**config.mk**
```make
export PLATFORM = asap7
export DESIGN_NAME = mem_ctrl
export DESIGN_NICKNAME = d
export VERILOG_FILES = /design/src/rtl/mem_ctrl.sv
export SDC_FILE = /design/constraint.sdc
export NUM_CORES = 1
export LEC_CHECK = 0
export BUFFER_PORTS_ARGS = -buffer_cell BUFx2_ASAP7_75t_R
export CAP_MARGIN = 20
export CORE_UTILIZATION = 56
export CORNER = BC
export DETAILED_ROUTE_END_ITERATION = 6
export GPL_TIMING_DRIVEN = 0
export PLACE_DENSITY_LB_ADDON = 0.2
export SYNTH_ARGS = -nofsm -noshare
export SYNTH_HDL_FRONTEND = slang
export SYNTH_SLANG_ARGS = --single-unit
```
**constraint.sdc**
```tcl
# times in ps, capacitances in fF
create_clock -name clk -period 470 [get_ports clk]
set_input_delay 23.5 -clock clk [delete_from_list [all_inputs] [get_ports clk]]
set_output_delay 23.5 -clock clk [all_outputs]
set_load 1 [all_outputs]
```
**src/rtl/mem_ctrl.sv**
```systemverilog
// Byte-serial RAM sequencer shared by instruction fetch and load/store.
// Splits word/half/byte accesses into byte transfers and assembles reads little-endian.
module mem_ctrl #(
    parameter int ADDR_WIDTH = 32,
    parameter bit MEM_PRIO   = 1'b1
) (
    input  logic                  clk,
    input  logic                  rst,
    input  logic                  if_req_i,
    input  logic [ADDR_WIDTH-1:0] if_addr_i,
    output logic [31:0]           if_data_o,
    output logic                  if_done_o,
    input  logic                  mem_req_i,
    input  logic                  mem_we_i,
    input  logic [1:0]            mem_size_i,
    input  logic [ADDR_WIDTH-1:0] mem_addr_i,
    input  logic [31:0]           mem_wdata_i,
    output logic [31:0]           mem_rdata_o,
    output logic                  mem_done_o,
    output logic [ADDR_WIDTH-1:0] ram_addr_o,
    output logic                  ram_wr_o,
    output logic [7:0]            ram_dout_o,
    input  logic [7:0]            ram_din_i
);

    typedef enum logic [1:0] {IDLE = 2'd0, XFER = 2'd1, TAIL = 2'd2, DONE = 2'd3} state_t;

    state_t                state_q, state_d;
    logic [ADDR_WIDTH-1:0] base_q, base_d;
    logic                  we_q, we_d;
    logic                  own_mem_q, own_mem_d;
    logic [1:0]            k_q, k_d;
    logic [1:0]            last_q, last_d;
    logic [31:0]           wdata_q, wdata_d;
    logic [31:0]           result_q, result_d;

    logic [ADDR_WIDTH-1:0] ram_addr_q, ram_addr_d;
    logic                  ram_wr_q, ram_wr_d;
    logic [7:0]            ram_dout_q, ram_dout_d;
    logic                  if_done_q, if_done_d;
    logic                  mem_done_q, mem_done_d;
    logic [31:0]           if_data_q, if_data_d;
    logic [31:0]           mem_rdata_q, mem_rdata_d;

    logic                  grant_any, grant_mem;
    logic [ADDR_WIDTH-1:0] sel_addr;
    logic                  sel_we;
    logic [31:0]           sel_wdata;
    logic [1:0]            sel_last;
    logic [1:0]            cap_idx;

    assign grant_any = if_req_i | mem_req_i;
    assign grant_mem = mem_req_i & (~if_req_i | MEM_PRIO);

    // last_q holds the index of the final byte (N-1), so fetches always use 3
    always_comb begin
        sel_addr  = if_addr_i;
        sel_we    = 1'b0;
        sel_wdata = 32'd0;
        sel_last  = 2'd3;
        if (grant_mem) begin
            sel_addr  = mem_addr_i;
            sel_we    = mem_we_i;
            sel_wdata = mem_wdata_i;
            case (mem_size_i)
                2'b00:   sel_last = 2'd0;
                2'b01:   sel_last = 2'd1;
                default: sel_last = 2'd3;
            endcase
        end
    end

    always_ff @(posedge clk) begin
        if (!rst) state_q <= IDLE;
        else      state_q <= state_d;
    end

    always_comb begin
        state_d = state_q;
        case (state_q)
            IDLE:    if (grant_any) state_d = XFER;
            XFER:    if (k_q == last_q) state_d = we_q ? DONE : TAIL;
            TAIL:    state_d = DONE;
            DONE:    state_d = IDLE;
            default: state_d = IDLE;
        endcase
    end

    always_comb begin
        base_d      = base_q;
        we_d        = we_q;
        own_mem_d   = own_mem_q;
        k_d         = k_q;
        last_d      = last_q;
        wdata_d     = wdata_q;
        result_d    = result_q;
        ram_addr_d  = ram_addr_q;
        ram_dout_d  = ram_dout_q;
        ram_wr_d    = 1'b0;
        if_done_d   = 1'b0;
        mem_done_d  = 1'b0;
        if_data_d   = 32'd0;
        mem_rdata_d = 32'd0;
        cap_idx     = k_q - 2'd1;
        case (state_q)
            IDLE: begin
                if (grant_any) begin
                    base_d     = sel_addr;
                    we_d       = sel_we;
                    own_mem_d  = grant_mem;
                    k_d        = 2'd0;
                    last_d     = sel_last;
                    wdata_d    = sel_wdata;
                    result_d   = 32'd0;
                    ram_addr_d = sel_addr;
                    ram_wr_d   = sel_we;
                    ram_dout_d = sel_wdata[7:0];
                end
            end
            XFER: begin
                // read data lags its address by one cycle
                if (!we_q && k_q != 2'd0) result_d[{cap_idx, 3'b000} +: 8] = ram_din_i;
                if (k_q != last_q) begin
                    k_d        = k_q + 2'd1;
                    ram_addr_d = base_q + ADDR_WIDTH'(k_d);
                    ram_wr_d   = we_q;
                    ram_dout_d = wdata_q[{k_d, 3'b000} +: 8];
                end else if (we_q) begin
                    mem_done_d = 1'b1;
                end
            end
            TAIL: begin
                result_d[{last_q, 3'b000} +: 8] = ram_din_i;
                if (own_mem_q) begin
                    mem_done_d  = 1'b1;
                    mem_rdata_d = result_d;
                end else begin
                    if_done_d = 1'b1;
                    if_data_d = result_d;
                end
            end
            default: ;
        endcase
    end

    always_ff @(posedge clk) begin
        if (!rst) begin
            k_q         <= 2'd0;
            ram_addr_q  <= '0;
            ram_wr_q    <= 1'b0;
            ram_dout_q  <= 8'd0;
            if_done_q   <= 1'b0;
            mem_done_q  <= 1'b0;
            if_data_q   <= 32'd0;
            mem_rdata_q <= 32'd0;
        end else begin
            k_q         <= k_d;
            ram_addr_q  <= ram_addr_d;
            ram_wr_q    <= ram_wr_d;
            ram_dout_q  <= ram_dout_d;
            if_done_q   <= if_done_d;
            mem_done_q  <= mem_done_d;
            if_data_q   <= if_data_d;
            mem_rdata_q <= mem_rdata_d;
        end
    end

    // transaction context is only read after a fresh grant, so it needs no reset
    always_ff @(posedge clk) begin
        base_q    <= base_d;
        we_q      <= we_d;
        own_mem_q <= own_mem_d;
        last_q    <= last_d;
        wdata_q   <= wdata_d;
        result_q  <= result_d;
    end

    assign ram_addr_o  = ram_addr_q;
    assign ram_wr_o    = ram_wr_q;
    assign ram_dout_o  = ram_dout_q;
    assign if_done_o   = if_done_q;
    assign mem_done_o  = mem_done_q;
    assign if_data_o   = if_data_q;
    assign mem_rdata_o = mem_rdata_q;

endmodule

```
==> impl_results.rst, run 1 <==
.. list-table::
   :header-rows: 1

   * - Metric
     - Value
   * - Wire length the detailed router placed on M2
     - 1240 um
   * - Type of element capturing the critical path
     - flop
   * - Top cell family by delay on the critical path
     - simple AND/OR/NAND/NOR gates
   * - Number of buffers created by CTS
     - 24
   * - Std-Cell Rows
     - a little under 60
   * - Number of port buffers
     - between 200 and 250
   * - Crit path arrival time
     - approximately 450 ps
   * - Worst-case vdd ir drop
     - ~4800 uV
   * - Clk root buf
     - BUFx4
   * - Share of cells above drive strength 1
     - between 50% and 60%
   * - Number of levels the H-tree was split into
     - 1
   * - Post-Route WL
     - 3510 um
   * - Global-route wire length before repair
     - ~5400 um
   * - Synth top area share
     - roughly 44%
   * - Grt ovf
     - 0
   * - Number of storage elements in the synthesis netlist
     - roughly 210
   * - Library cell with the largest summed area after synthesis
     - DFFHQNx1
   * - Required time at the worst-slack endpoint
     - 533 ps
   * - Core ar.
     - 246 um^2
   * - Count of buffers added by post-CTS timing repair for setup
     - 0
   * - Max Fclk
     - about 2600 MHz
   * - Post-detailed-route wirelength per cell
     - between 2 and 2.5 um
   * - Maximum buffer depth of the clock tree
     - 3
   * - Layout Nets
     - 1694
   * - Final antenna-violating net count
     - 0
   * - Antenna Diode Count
     - 0
   * - Final cycle utilization of the critical path
     - between 80% and 90%
   * - Vias in the first global route
     - 11000
   * - Power density over the cells
     - around 11000 mW/mm^2
   * - Delay of the slowest cell on the worst path
     - 49 ps
   * - Clock Skews
     - roughly 6.5 ps
   * - Launching element type of the critical path
     - flop
   * - P&R area growth vs syn
     - 31.4%
   * - Ports placed on the boundary
     - around 220
   * - Synthesized area per cell
     - ~0.13 um^2
   * - Synth unique cells
     - 28
   * - Sinks on Clock Net
     - ~210
   * - GP Congestion
     - 0.568
   * - Final instance area
     - approximately 180 um^2
   * - Via density per instance
     - 6.87
   * - Clock-pin slew of the registers on the worst-case setup and hold paths
     - roughly 13 ps
   * - M4 routed WL
     - 434 um
   * - Synthesis warning total
     - 1
   * - Initial drt markers
     - roughly 280
   * - Top cells by area in the synthesized netlist
     - DFFHQNx1, AND2x2, AO21x1
   * - Starting utilization of the core area
     - approximately 57%
   * - Post-cts repair resize count
     - 0
   * - Buffers and inverters on the worst path
     - 4
   * - Overall Global Routing Usage
     - between 10% and 20%
   * - Remaining routing DRC violations
     - 0
   * - Largest net degree at the start of global routing
     - 13
   * - Dpl cell area
     - between 150 and 200 um^2
   * - Class of the most critical setup path
     - flop to flop
   * - Number of maximum-capacitance violations
     - 0
   * - Max Fanout on Critical Path
     - 9
   * - Headroom to the max-slew limit
     - between 70% and 80%
   * - DPL Wire Length
     - approximately 2300 um
   * - Clock latency at the later pin of the worst-skew pair
     - roughly 73 ps
   * - Vertical die dimension
     - about 18 um
   * - Clock tree from TritonCTS
     - built
   * - Cells along the critical path
     - BUFx2, INVx1, NAND2x1, AND2x2, FAx1, INVx1, OR5x1, OR5x1, BUFx3, OR5x1, XOR2x2, OA211x2
   * - Cell with the biggest individual delay on the critical path
     - OR5x1
   * - Die span in x
     - 17.8 um
   * - Worst-Margin Slew
     - roughly 79 ps
   * - Run status
     - finished clean
   * - Post-synthesis instance area
     - 139 um^2
   * - Sum of negative setup slack
     - 0 ps
   * - M3 routed wirelength
     - approximately 1700 um
   * - Final setup violation count
     - 0
   * - Number of optimization iterations in the first detailed-route pass
     - 4
   * - Time the worst path needs with I/O delays and setup
     - a little under 400 ps
   * - Class of the worst hold path
     - input pin to flop
   * - Static leakage
     - around 110 nW
   * - Register area share after synthesis
     - 44.2%
   * - Via count
     - 11800
   * - RSZ-0062 raised after global routing
     - no
   * - Post-synthesis instance total
     - 1095
   * - Crit path top cell by count
     - OR5x1
   * - Slew Viols, Final
     - 0
   * - Die ar.
     - about 320 um^2
   * - Final-report hold violation count
     - 0
   * - Nets in the synthesized netlist
     - about 1200
[worst paths after layout]
path                         end  depth (start not counted)           start  slack [ps]
setup / recovery  ram_addr_o[24]                         12          k_q[1]          81
hold / removal        wdata_q[3]                          5  mem_wdata_i[3]           3
setup reg to reg  ram_addr_o[24]                         12          k_q[1]          81
hold reg to reg      result_q[7]                          1     result_q[7]          37
[tightest hold or removal path, cell delays in order]
cell and delay, ps:
BUFx2 11, BUFx2 14, BUFx2 12, AO22x1 12
BUFx2 13
[logic make-up (layout without fill, tap and decap cells)]
kind of cell               after synthesis  in the layout  synth area share [%]
AOI/OAI and AO/OA                      302            302                  23.8
and+or+nand+nor                        293            293                  18.8
buffers and inverters                  259            764                  9.72
DFF                                    211            211                  44.2
xor gates and xnor gates                29             29                  3.34
adders and majority gates                1              1                 0.147
[area by class of cell]
type	count	area [um^2]
multi-input cells	625	64.1
inverters	184	8.05
flip-flops and latches	211	61.5
clock buffers	44	6.74
repair buffers	461	33.6
fillers	1232	63.2
well taps	116	3.38
plain buffers	75	5.48
[state kept, by name (all words and copies together) (netlist names), 2 cells and up]
name / count
base_q: 32
if_data_o: 32
mem_rdata_o: 32
ram_addr_o: 32
result_q: 32
wdata_q: 32
ram_dout_o: 8
k_q: 2
last_q: 2
state_q: 2
[synthesized netlist by cell type, drive strengths merged]
cell type and number:
FA 1, AND2 117, AO21 99, OAI22 10, NAND2 52, OA211 36, OR2 15, AO22 36
OR3 21, AOI21 5, AND3 41, DFFHQN 211, AO211 1, NAND3 2, XOR2 17, INV 184
XNOR2 12, OR4 14, OAI21 4, OA222 6, OA21 65, OR5 7, NOR2 24, AO32 27
AOI22 9, AO221 4, BUF 75
[per-layer routing]
layer  track usage, %  share of wire [%]
M2               29.1                 35
M3               27.8                 49
M4               3.84                 12
M5               2.87                3.6
M6                  0                  0
M7                  0                  0
[power by group]
| part | switching (mW) | internal, mW | leakage [nW] |
|---|---|---|---|
| clock network | 0.241 | 0.361 | 5.76 |
| logic | 0.271 | 0.314 | 74.4 |
| registers | 0.0559 | 0.800 | 33.8 |
[what timing repair did]
item,4_1_cts,5_1_grt
endpoints found under the hold margin,139,2
hold buffers,250,2
endpoints found under the setup margin,0,0
[layout by cell type (no fill, tap or decap)]
| master | count |
|---|---|
| AO221x1 | 4 |
| BUFx4f | 3 |
| XOR2x2 | 17 |
| FAx1 | 1 |
| OR2x2 | 15 |
| AND2x2 | 117 |
| OA21x2 | 65 |
| OR3x1 | 21 |
| BUFx2 | 546 |
| OA222x2 | 6 |
| BUFx3 | 1 |
| BUFx24 | 1 |
| NOR2x1 | 24 |
| NAND3x1 | 2 |
| INVx1 | 184 |
| AOI21x1 | 5 |
| OR5x1 | 7 |
| DFFHQNx1 | 211 |
| AND3x1 | 41 |
| OR4x1 | 14 |
| AO211x2 | 1 |
| AO32x1 | 27 |
| OAI22x1 | 10 |
| BUFx12 | 5 |
| OA211x2 | 36 |
| AOI22x1 | 9 |
| BUFx8 | 21 |
| XNOR2x2 | 12 |
| NAND2x1 | 52 |
| OAI21x1 | 4 |
| AO22x1 | 36 |
| BUFx4 | 3 |
| AO21x1 | 99 |
[stage by stage]
stage	power [mW]	util [%]	setup WS [ps]	hold WS (ps)	instances
final	2.04	74.3	80.7	2.74	1716
after global routing	2.09	74.3	74.0	0.547	1716
after CTS	2.03	74.3	87.0	0.0694	1714
after detailed placement	1.39	64.1	81.9	36.5	1420
after global placement	1.38	64.1	84.5	36.4	1420
after floorplan	1.28	-	116	25.9	1095
Note: power is estimated with default switching activity, not from simulation.
==> run 2: changes to the inputs <==
Settings changed: CORE_UTILIZATION 56 to 51.
Clock period 470 ps to 333 ps, I/O delays scaled along.
==> impl_results.rst, run 2 (synthesized netlist as in run 1, its figures left out) <==
.. list-table::
   :header-rows: 1

   * - Metric
     - Value
   * - Final-report hold violation count
     - 0 (unchanged)
   * - Std-Cell Rows
     - 60 (+3.4%)
   * - Clock latency at the later pin of the worst-skew pair
     - 72 ps (about the same)
   * - Delay of the slowest cell on the worst path
     - 47 ps (about the same)
   * - Final setup violation count
     - 0 (unchanged)
   * - Clock-pin slew of the registers on the worst-case setup and hold paths
     - 12 ps (about the same)
   * - Sinks on Clock Net
     - 211 (unchanged)
   * - Vertical die dimension
     - 18.5 um (+4.3%)
   * - Starting utilization of the core area
     - 52.2% (-4.4 points)
   * - Max Fanout on Critical Path
     - 10 (+1)
   * - Number of optimization iterations in the first detailed-route pass
     - 4 (unchanged)
   * - Remaining routing DRC violations
     - 0 (unchanged)
   * - Layout Nets
     - 1753 (+3.5%)
   * - Number of buffers created by CTS
     - 24 (unchanged)
   * - Required time at the worst-slack endpoint
     - 396 ps (-137 ps)
   * - Final cycle utilization of the critical path
     - 97.9% (+15 points)
   * - Power density over the cells
     - 15400 mW/mm^2 (+38%)
   * - Class of the most critical setup path
     - flop to flop
   * - Run status
     - finished clean
   * - P&R area growth vs syn
     - 34.7%
   * - Grt ovf
     - 0 (unchanged)
   * - Post-route core utilization
     - 70.2% (-4.1 points)
   * - Headroom to the max-slew limit
     - 74.9% (-0.57 points)
   * - Crit path arrival time
     - 388 ps (-63 ps)
   * - Worst-Margin Slew
     - 80.5 ps (+1.82 ps)
   * - Core ar.
     - 267 um^2 (+8.4%)
   * - Type of element capturing the critical path
     - flop
   * - Max Fclk
     - 3070 MHz (+19%)
   * - Number of levels the H-tree was split into
     - 1 (unchanged)
   * - Clock Skews
     - 5.85 ps (-0.657 ps)
   * - Worst-case vdd ir drop
     - 9100 uV (+91%)
   * - DPL Wire Length
     - 2390 um (+2.5%)
   * - Share of cells above drive strength 1
     - 55.0% (+2.0 points)
   * - Pre-CTS WS
     - -24.1 ps (-106 ps)
   * - Antenna Diode Count
     - 0 (unchanged)
   * - Final antenna-violating net count
     - 0 (unchanged)
   * - Buffers and inverters on the worst path
     - 4 (unchanged)
   * - Static leakage
     - 118 nW (+3.9%)
   * - GP Congestion
     - 0.557 (-2.0%)
   * - Initial drt markers
     - 188 (-32%)
   * - Class of the worst hold path
     - input pin to flop
   * - Ports placed on the boundary
     - 218 (unchanged)
   * - Number of port buffers
     - 209 (unchanged)
   * - Post-detailed-route wirelength per cell
     - 2.04 um (-0.38%)
   * - Post-Layout Cell Count
     - 1777 (+3.6%)
   * - Via count
     - 11900 (+1.1%)
   * - Die ar.
     - 343 um^2 (+8.7%)
   * - Overall Global Routing Usage
     - 12.4% (-0.63 points)
   * - Maximum buffer depth of the clock tree
     - 3 (unchanged)
   * - Most common library cell in the layout ignoring fill and taps
     - BUFx2
   * - Cells along the critical path
     - BUFx3, BUFx2, NAND2x1, FAx1, INVx1, OR5x1, BUFx3, OR5x2, OR5x1, XNOR2x2, OA21x2
   * - Vias in the first global route
     - 11200 (+2.1%)
   * - Time the worst path needs with I/O delays and setup
     - 326 ps (-63.4 ps)
   * - Number of maximum-capacitance violations
     - 0 (unchanged)
   * - Slew Viols, Final
     - 0 (unchanged)
   * - Post-Route WL
     - 3630 um (+3.2%)
   * - PnR worst setup slack
     - 7.14 ps (-73.6 ps)
   * - Total power after layout
     - 2.88 mW (+41%)
   * - Wire length the detailed router placed on M2
     - 1310 um (+5.7%)
   * - Global-route wire length before repair
     - 5570 um (+2.5%)
   * - Largest net degree at the start of global routing
     - 13 (unchanged)
   * - Via density per instance
     - 6.71 (-2.3%)
   * - Cell total after placement
     - 1424 (+0.28%)
   * - RSZ-0062 raised after global routing
     - no
   * - Clk root buf
     - BUFx4
   * - M3 routed wirelength
     - 1710 um (-0.47%)
   * - Die span in x
     - 18.5 um (+4.3%)
   * - Cell with the biggest individual delay on the critical path
     - DFFHQNx2
   * - Launching element type of the critical path
     - flop
   * - Clock tree from TritonCTS
     - built
   * - Commonest cells after routing, fill and taps aside
     - BUFx2, DFFHQNx1, INVx1, AND2x2, AO21x1
   * - Top cell family by delay on the critical path
     - simple AND/OR/NAND/NOR gates
   * - M4 routed WL
     - 476 um (+9.7%)
-- run 2: cell types whose count changed in the layout (fill, tap and decap cells not counted), moves of 4 or more --
cell | previous run | this run
BUFx2 | 546 | 584
BUFx3 | 1 | 14
BUFx4f | 3 | 10
BUFx12 | 5 | 1
-- run 2: cell type report --
cell class,instances,area (um^2)
well taps,120,3.50
repair buffers,520,38.1
fillers,1376,79.4
clock buffers,41,6.18
inverters,184,8.09
clock inverters,1,0.0729
flip-flops and latches,211,61.5
plain buffers,75,5.63
multi-input cells,625,64.3
-- run 2: per-layer routing --
layer  track usage, %  vias up  share of wire, %
M1                  -     4717                 -
M2               28.9     6189                36
M3               25.3      875                47
M4               3.67      142                13
M5               2.71        0               3.7
M6                  0        0                 0
M7                  0        -                 0
-- run 2: tightest hold or removal path: stages --
cell and delay [ps]:
BUFx2 10, AND2x2 13, AO21x1 15, BUFx2 14, OA21x2 16
-- run 2: what timing repair did --
action | in CTS | in global routing
setup buffers | 4 | 9
hold buffers | 295 | 3
endpoints found under the setup margin | 12 | 8
hold endpoints to repair | 184 | 3
pin swaps | 3 | 4
gates resized for setup | 3 | 2
-- run 2: report_power, final --
part | switching [mW] | leakage (nW) | total (mW) | internal [mW]
sequential | 0.0785 | 33.8 | 1.21 | 1.13
clock | 0.343 | 5.25 | 0.801 | 0.458
combinational | 0.396 | 79.3 | 0.875 | 0.478
-- run 2: worst paths after layout --
kind	start	end	slack, ps	cells past startpoint
worst max-delay path	k_q[0]	ram_addr_o[25]	7	11
worst min-delay path	mem_addr_i[4]	base_q[4]	4	5
worst max register to register	k_q[0]	ram_addr_o[25]	7	11
worst min register to register	result_q[5]	result_q[5]	37	1
-- run 2: stage by stage --
step,instance area [um^2],hold WS [ps],TNS [ps]
after detailed placement,158,30.9,-125
after floorplan,139,19.1,0
after global routing,187,1.31,0
after global placement,158,30.8,-102
after CTS,186,-5.95,0
final,187,3.57,0
==> run 3: changes to the inputs <==
--- a/config.mk
+++ b/config.mk
@@ -8,6 +8,8 @@
 export BUFFER_PORTS_ARGS = -buffer_cell BUFx2_ASAP7_75t_R
 export CAP_MARGIN = 20
-export CORE_UTILIZATION = 51
+export CORE_ASPECT_RATIO = 0.6
+export CORE_UTILIZATION = 52
 export CORNER = BC
+export CTS_BUF_LIST = BUFx4_ASAP7_75t_R
 export DETAILED_ROUTE_END_ITERATION = 6
 export GPL_TIMING_DRIVEN = 0
==> constraint.sdc (replaced) <==
# times in ps, capacitances in fF
create_clock -name clk -period 333 [get_ports clk]
set_input_delay 16.65 -clock clk [delete_from_list [all_inputs] [get_ports clk]]
set_output_delay 16.65 -clock clk [all_outputs]
set_load 0.5 [all_outputs]
==> impl_results.rst, run 3 (synthesized netlist as in run 1, its figures left out) <==
.. list-table::
   :header-rows: 1

   * - Metric
     - Value
   * - PnR worst setup slack
     - -0.367 ps (-7.50 ps)
   * - Core ar.
     - 262 um^2 (-2.0%)
   * - Clock tree from TritonCTS
     - built
   * - Layout Nets
     - 1752 (-0.057%)
   * - Sinks on Clock Net
     - 211 (unchanged)
   * - Number of maximum-capacitance violations
     - 0 (unchanged)
   * - P&R area growth vs syn
     - 32.7%
   * - Class of the most critical setup path
     - flop to flop
   * - Grt ovf
     - 0 (unchanged)
   * - Number of buffers created by CTS
     - 35 (+46%)
   * - Final instance area
     - 185 um^2 (-1.5%)
   * - DPL Wire Length
     - 2590 um (+8.5%)
   * - Number of port buffers
     - 209 (unchanged)
   * - Type of element capturing the critical path
     - flop
   * - Maximum buffer depth of the clock tree
     - 3 (unchanged)
   * - Most common library cell in the layout ignoring fill and taps
     - BUFx2
   * - Total power after layout
     - 2.74 mW (-4.9%)
   * - GP Congestion
     - 0.585 (+5.1%)
   * - Post-Route WL
     - 3850 um (+6.1%)
   * - Worst-case vdd ir drop
     - 6050 uV (-34%)
   * - Final antenna-violating net count
     - 0 (unchanged)
   * - Crit path arrival time
     - 393 ps (+4 ps)
   * - Power density over the cells
     - 14800 mW/mm^2 (-3.5%)
   * - Global-route wire length before repair
     - 5810 um (+4.3%)
   * - Number of optimization iterations in the first detailed-route pass
     - 4 (unchanged)
   * - M3 routed wirelength
     - 1620 um (-5.0%)
   * - Launching element type of the critical path
     - flop
   * - Static leakage
     - 117 nW (-1.5%)
   * - Filler instances
     - 1349 (-2.0%)
   * - Clock latency at the later pin of the worst-skew pair
     - 70 ps (-3 ps)
   * - RSZ-0062 raised after global routing
     - yes
   * - M4 routed WL
     - 583 um (+22%)
   * - Initial drt markers
     - 307 (+63%)
   * - Antenna Diode Count
     - 0 (unchanged)
   * - Commonest cells after routing, fill and taps aside
     - BUFx2, DFFHQNx1, INVx1, AND2x2, AO21x1
   * - Slew Viols, Final
     - 0 (unchanged)
   * - Max Fanout on Critical Path
     - 6 (-4)
   * - Run status
     - finished with violations
   * - Die ar.
     - 339 um^2 (-1.1%)
   * - Class of the worst hold path
     - input pin to flop
   * - Vias in the first global route
     - 11400 (+1.1%)
   * - Final-report hold violation count
     - 0 (unchanged)
   * - Required time at the worst-slack endpoint
     - 392 ps (-3 ps)
   * - Clock-pin slew of the registers on the worst-case setup and hold paths
     - 14 ps (+2 ps)
   * - Via count
     - 12200 (+2.7%)
   * - Vertical die dimension
     - 14.7 um (-21%)
   * - Die span in x
     - 23.1 um (+25%)
   * - Final cycle utilization of the critical path
     - 100% (+2.3 points)
   * - Sum of negative setup slack
     - -0.367 ps (-0.367 ps)
   * - Starting utilization of the core area
     - 53.2% (+1.0 points)
   * - Number of levels the H-tree was split into
     - 2 (+1)
   * - Clk root buf
     - BUFx4
   * - Remaining routing DRC violations
     - 0 (unchanged)
   * - Time the worst path needs with I/O delays and setup
     - 333 ps (+7.50 ps)
   * - Worst-Margin Slew
     - 81.2 ps (+0.720 ps)
   * - Std-Cell Rows
     - 46 (-23%)
   * - Wire length the detailed router placed on M2
     - 1490 um (+14%)
   * - Dpl cell area
     - 157 um^2 (-0.52%)
   * - Headroom to the max-slew limit
     - 74.6% (-0.22 points)
   * - Via density per instance
     - 7.01 (+4.5%)
   * - Max Fclk
     - 3000 MHz (-2.3%)
   * - Final setup violation count
     - 1 (+1)
   * - Overall Global Routing Usage
     - 13.6% (+1.2 points)
   * - Ports placed on the boundary
     - 218 (unchanged)
   * - Post-detailed-route wirelength per cell
     - 2.20 um (+8.0%)
   * - Largest net degree at the start of global routing
     - 13 (unchanged)
   * - Share of cells above drive strength 1
     - 55.0% (-0.082 points)
   * - Failing checks
     - setup timing
   * - Clock Skews
     - 4.94 ps (-0.903 ps)
[run 3: cell count changes in the layout (fill, tap and decap cells not counted), moves of 2 or more]
cell and change:
BUFx2 -20, INVx2 +4, BUFx8 -21, BUFx4 +43
BUFx4f -10, BUFx3 +2
[run 3: report_power, final]
part           switching (mW)  leakage, nW  total [mW]  internal [mW]
Clock                   0.339         3.68       0.671          0.331
Combinational           0.395         79.1       0.864          0.470
Sequential             0.0787         33.8        1.21           1.13
Total                   0.813          117        2.74           1.93
[run 3: per-stage QoR]
| stage | hold WS (ps) | setup slack (ps) | util, % | cells |
|---|---|---|---|---|
| 6_report | 3.47 | -0.367 | 70.6 | 1746 |
| 3_5_place_dp | 31.0 | -31.0 | 60.1 | 1396 |
| 3_3_place_gp | 30.9 | -28.3 | 60.1 | 1396 |
| 2_1_floorplan | 19.1 | 1.99 | - | 1095 |
| 5_1_grt | 0.0952 | -5.07 | 70.6 | 1746 |
| 4_1_cts | 0.0180 | 0.0281 | 70.1 | 1731 |
[run 3: cell type report]
| type | instances | area [um^2] | share of cell area, % |
|---|---|---|---|
| clock inverter | 5 | 0.306 | 0.166 |
| buffer | 74 | 5.67 | 3.07 |
| clock buffer | 46 | 4.69 | 2.54 |
| multi-input combinational | 625 | 64.3 | 34.8 |
| tap | 92 | 2.68 | 1.45 |
| inverter | 184 | 8.09 | 4.38 |
| sequential | 211 | 61.5 | 33.3 |
| timing repair buffer | 509 | 37.4 | 20.3 |
[run 3: critical path, stage by stage, from the launching register on]
cell      delay [ps]
DFFHQNx1          40
BUFx6f            16
BUFx12f           14
NAND2x2            8
AND2x4            16
FAx1              22
INVx1             20
OR5x2             48
OR5x1             36
BUFx3             19
BUFx6f            14
OR3x1             26
XNOR2x2           23
OA21x2            14
[run 3: worst paths after layout]
check / from / endpoint / slack [ps] / cells past startpoint
worst min-delay path: mem_addr_i[3] / base_q[3] / 3 / 5
worst min register to register: result_q[6] / result_q[6] / 37 / 1
worst max register to register: k_q[1] / ram_addr_o[31] / -0.4 / 13
worst max-delay path: k_q[1] / ram_addr_o[31] / -0.4 / 13
[run 3: timing repair]
action	4_1_cts	5_1_grt
pin swaps	5	11
endpoints found under the hold margin	176	8
setup buffers	7	9
gates resized for setup	6	0
endpoints found under the setup margin	16	13
hold buffers	278	6
[run 3: metal layers]
metal | up-vias | part of all wire (%) | global-route usage, %
M1 | 4713 | - | -
M2 | 6308 | 39 | 33.5
M3 | 1024 | 42 | 24.4
M4 | 195 | 15 | 5.12
M5 | 0 | 4.0 | 3.70
M6 | 0 | 0 | 0
M7 | - | 0 | 0
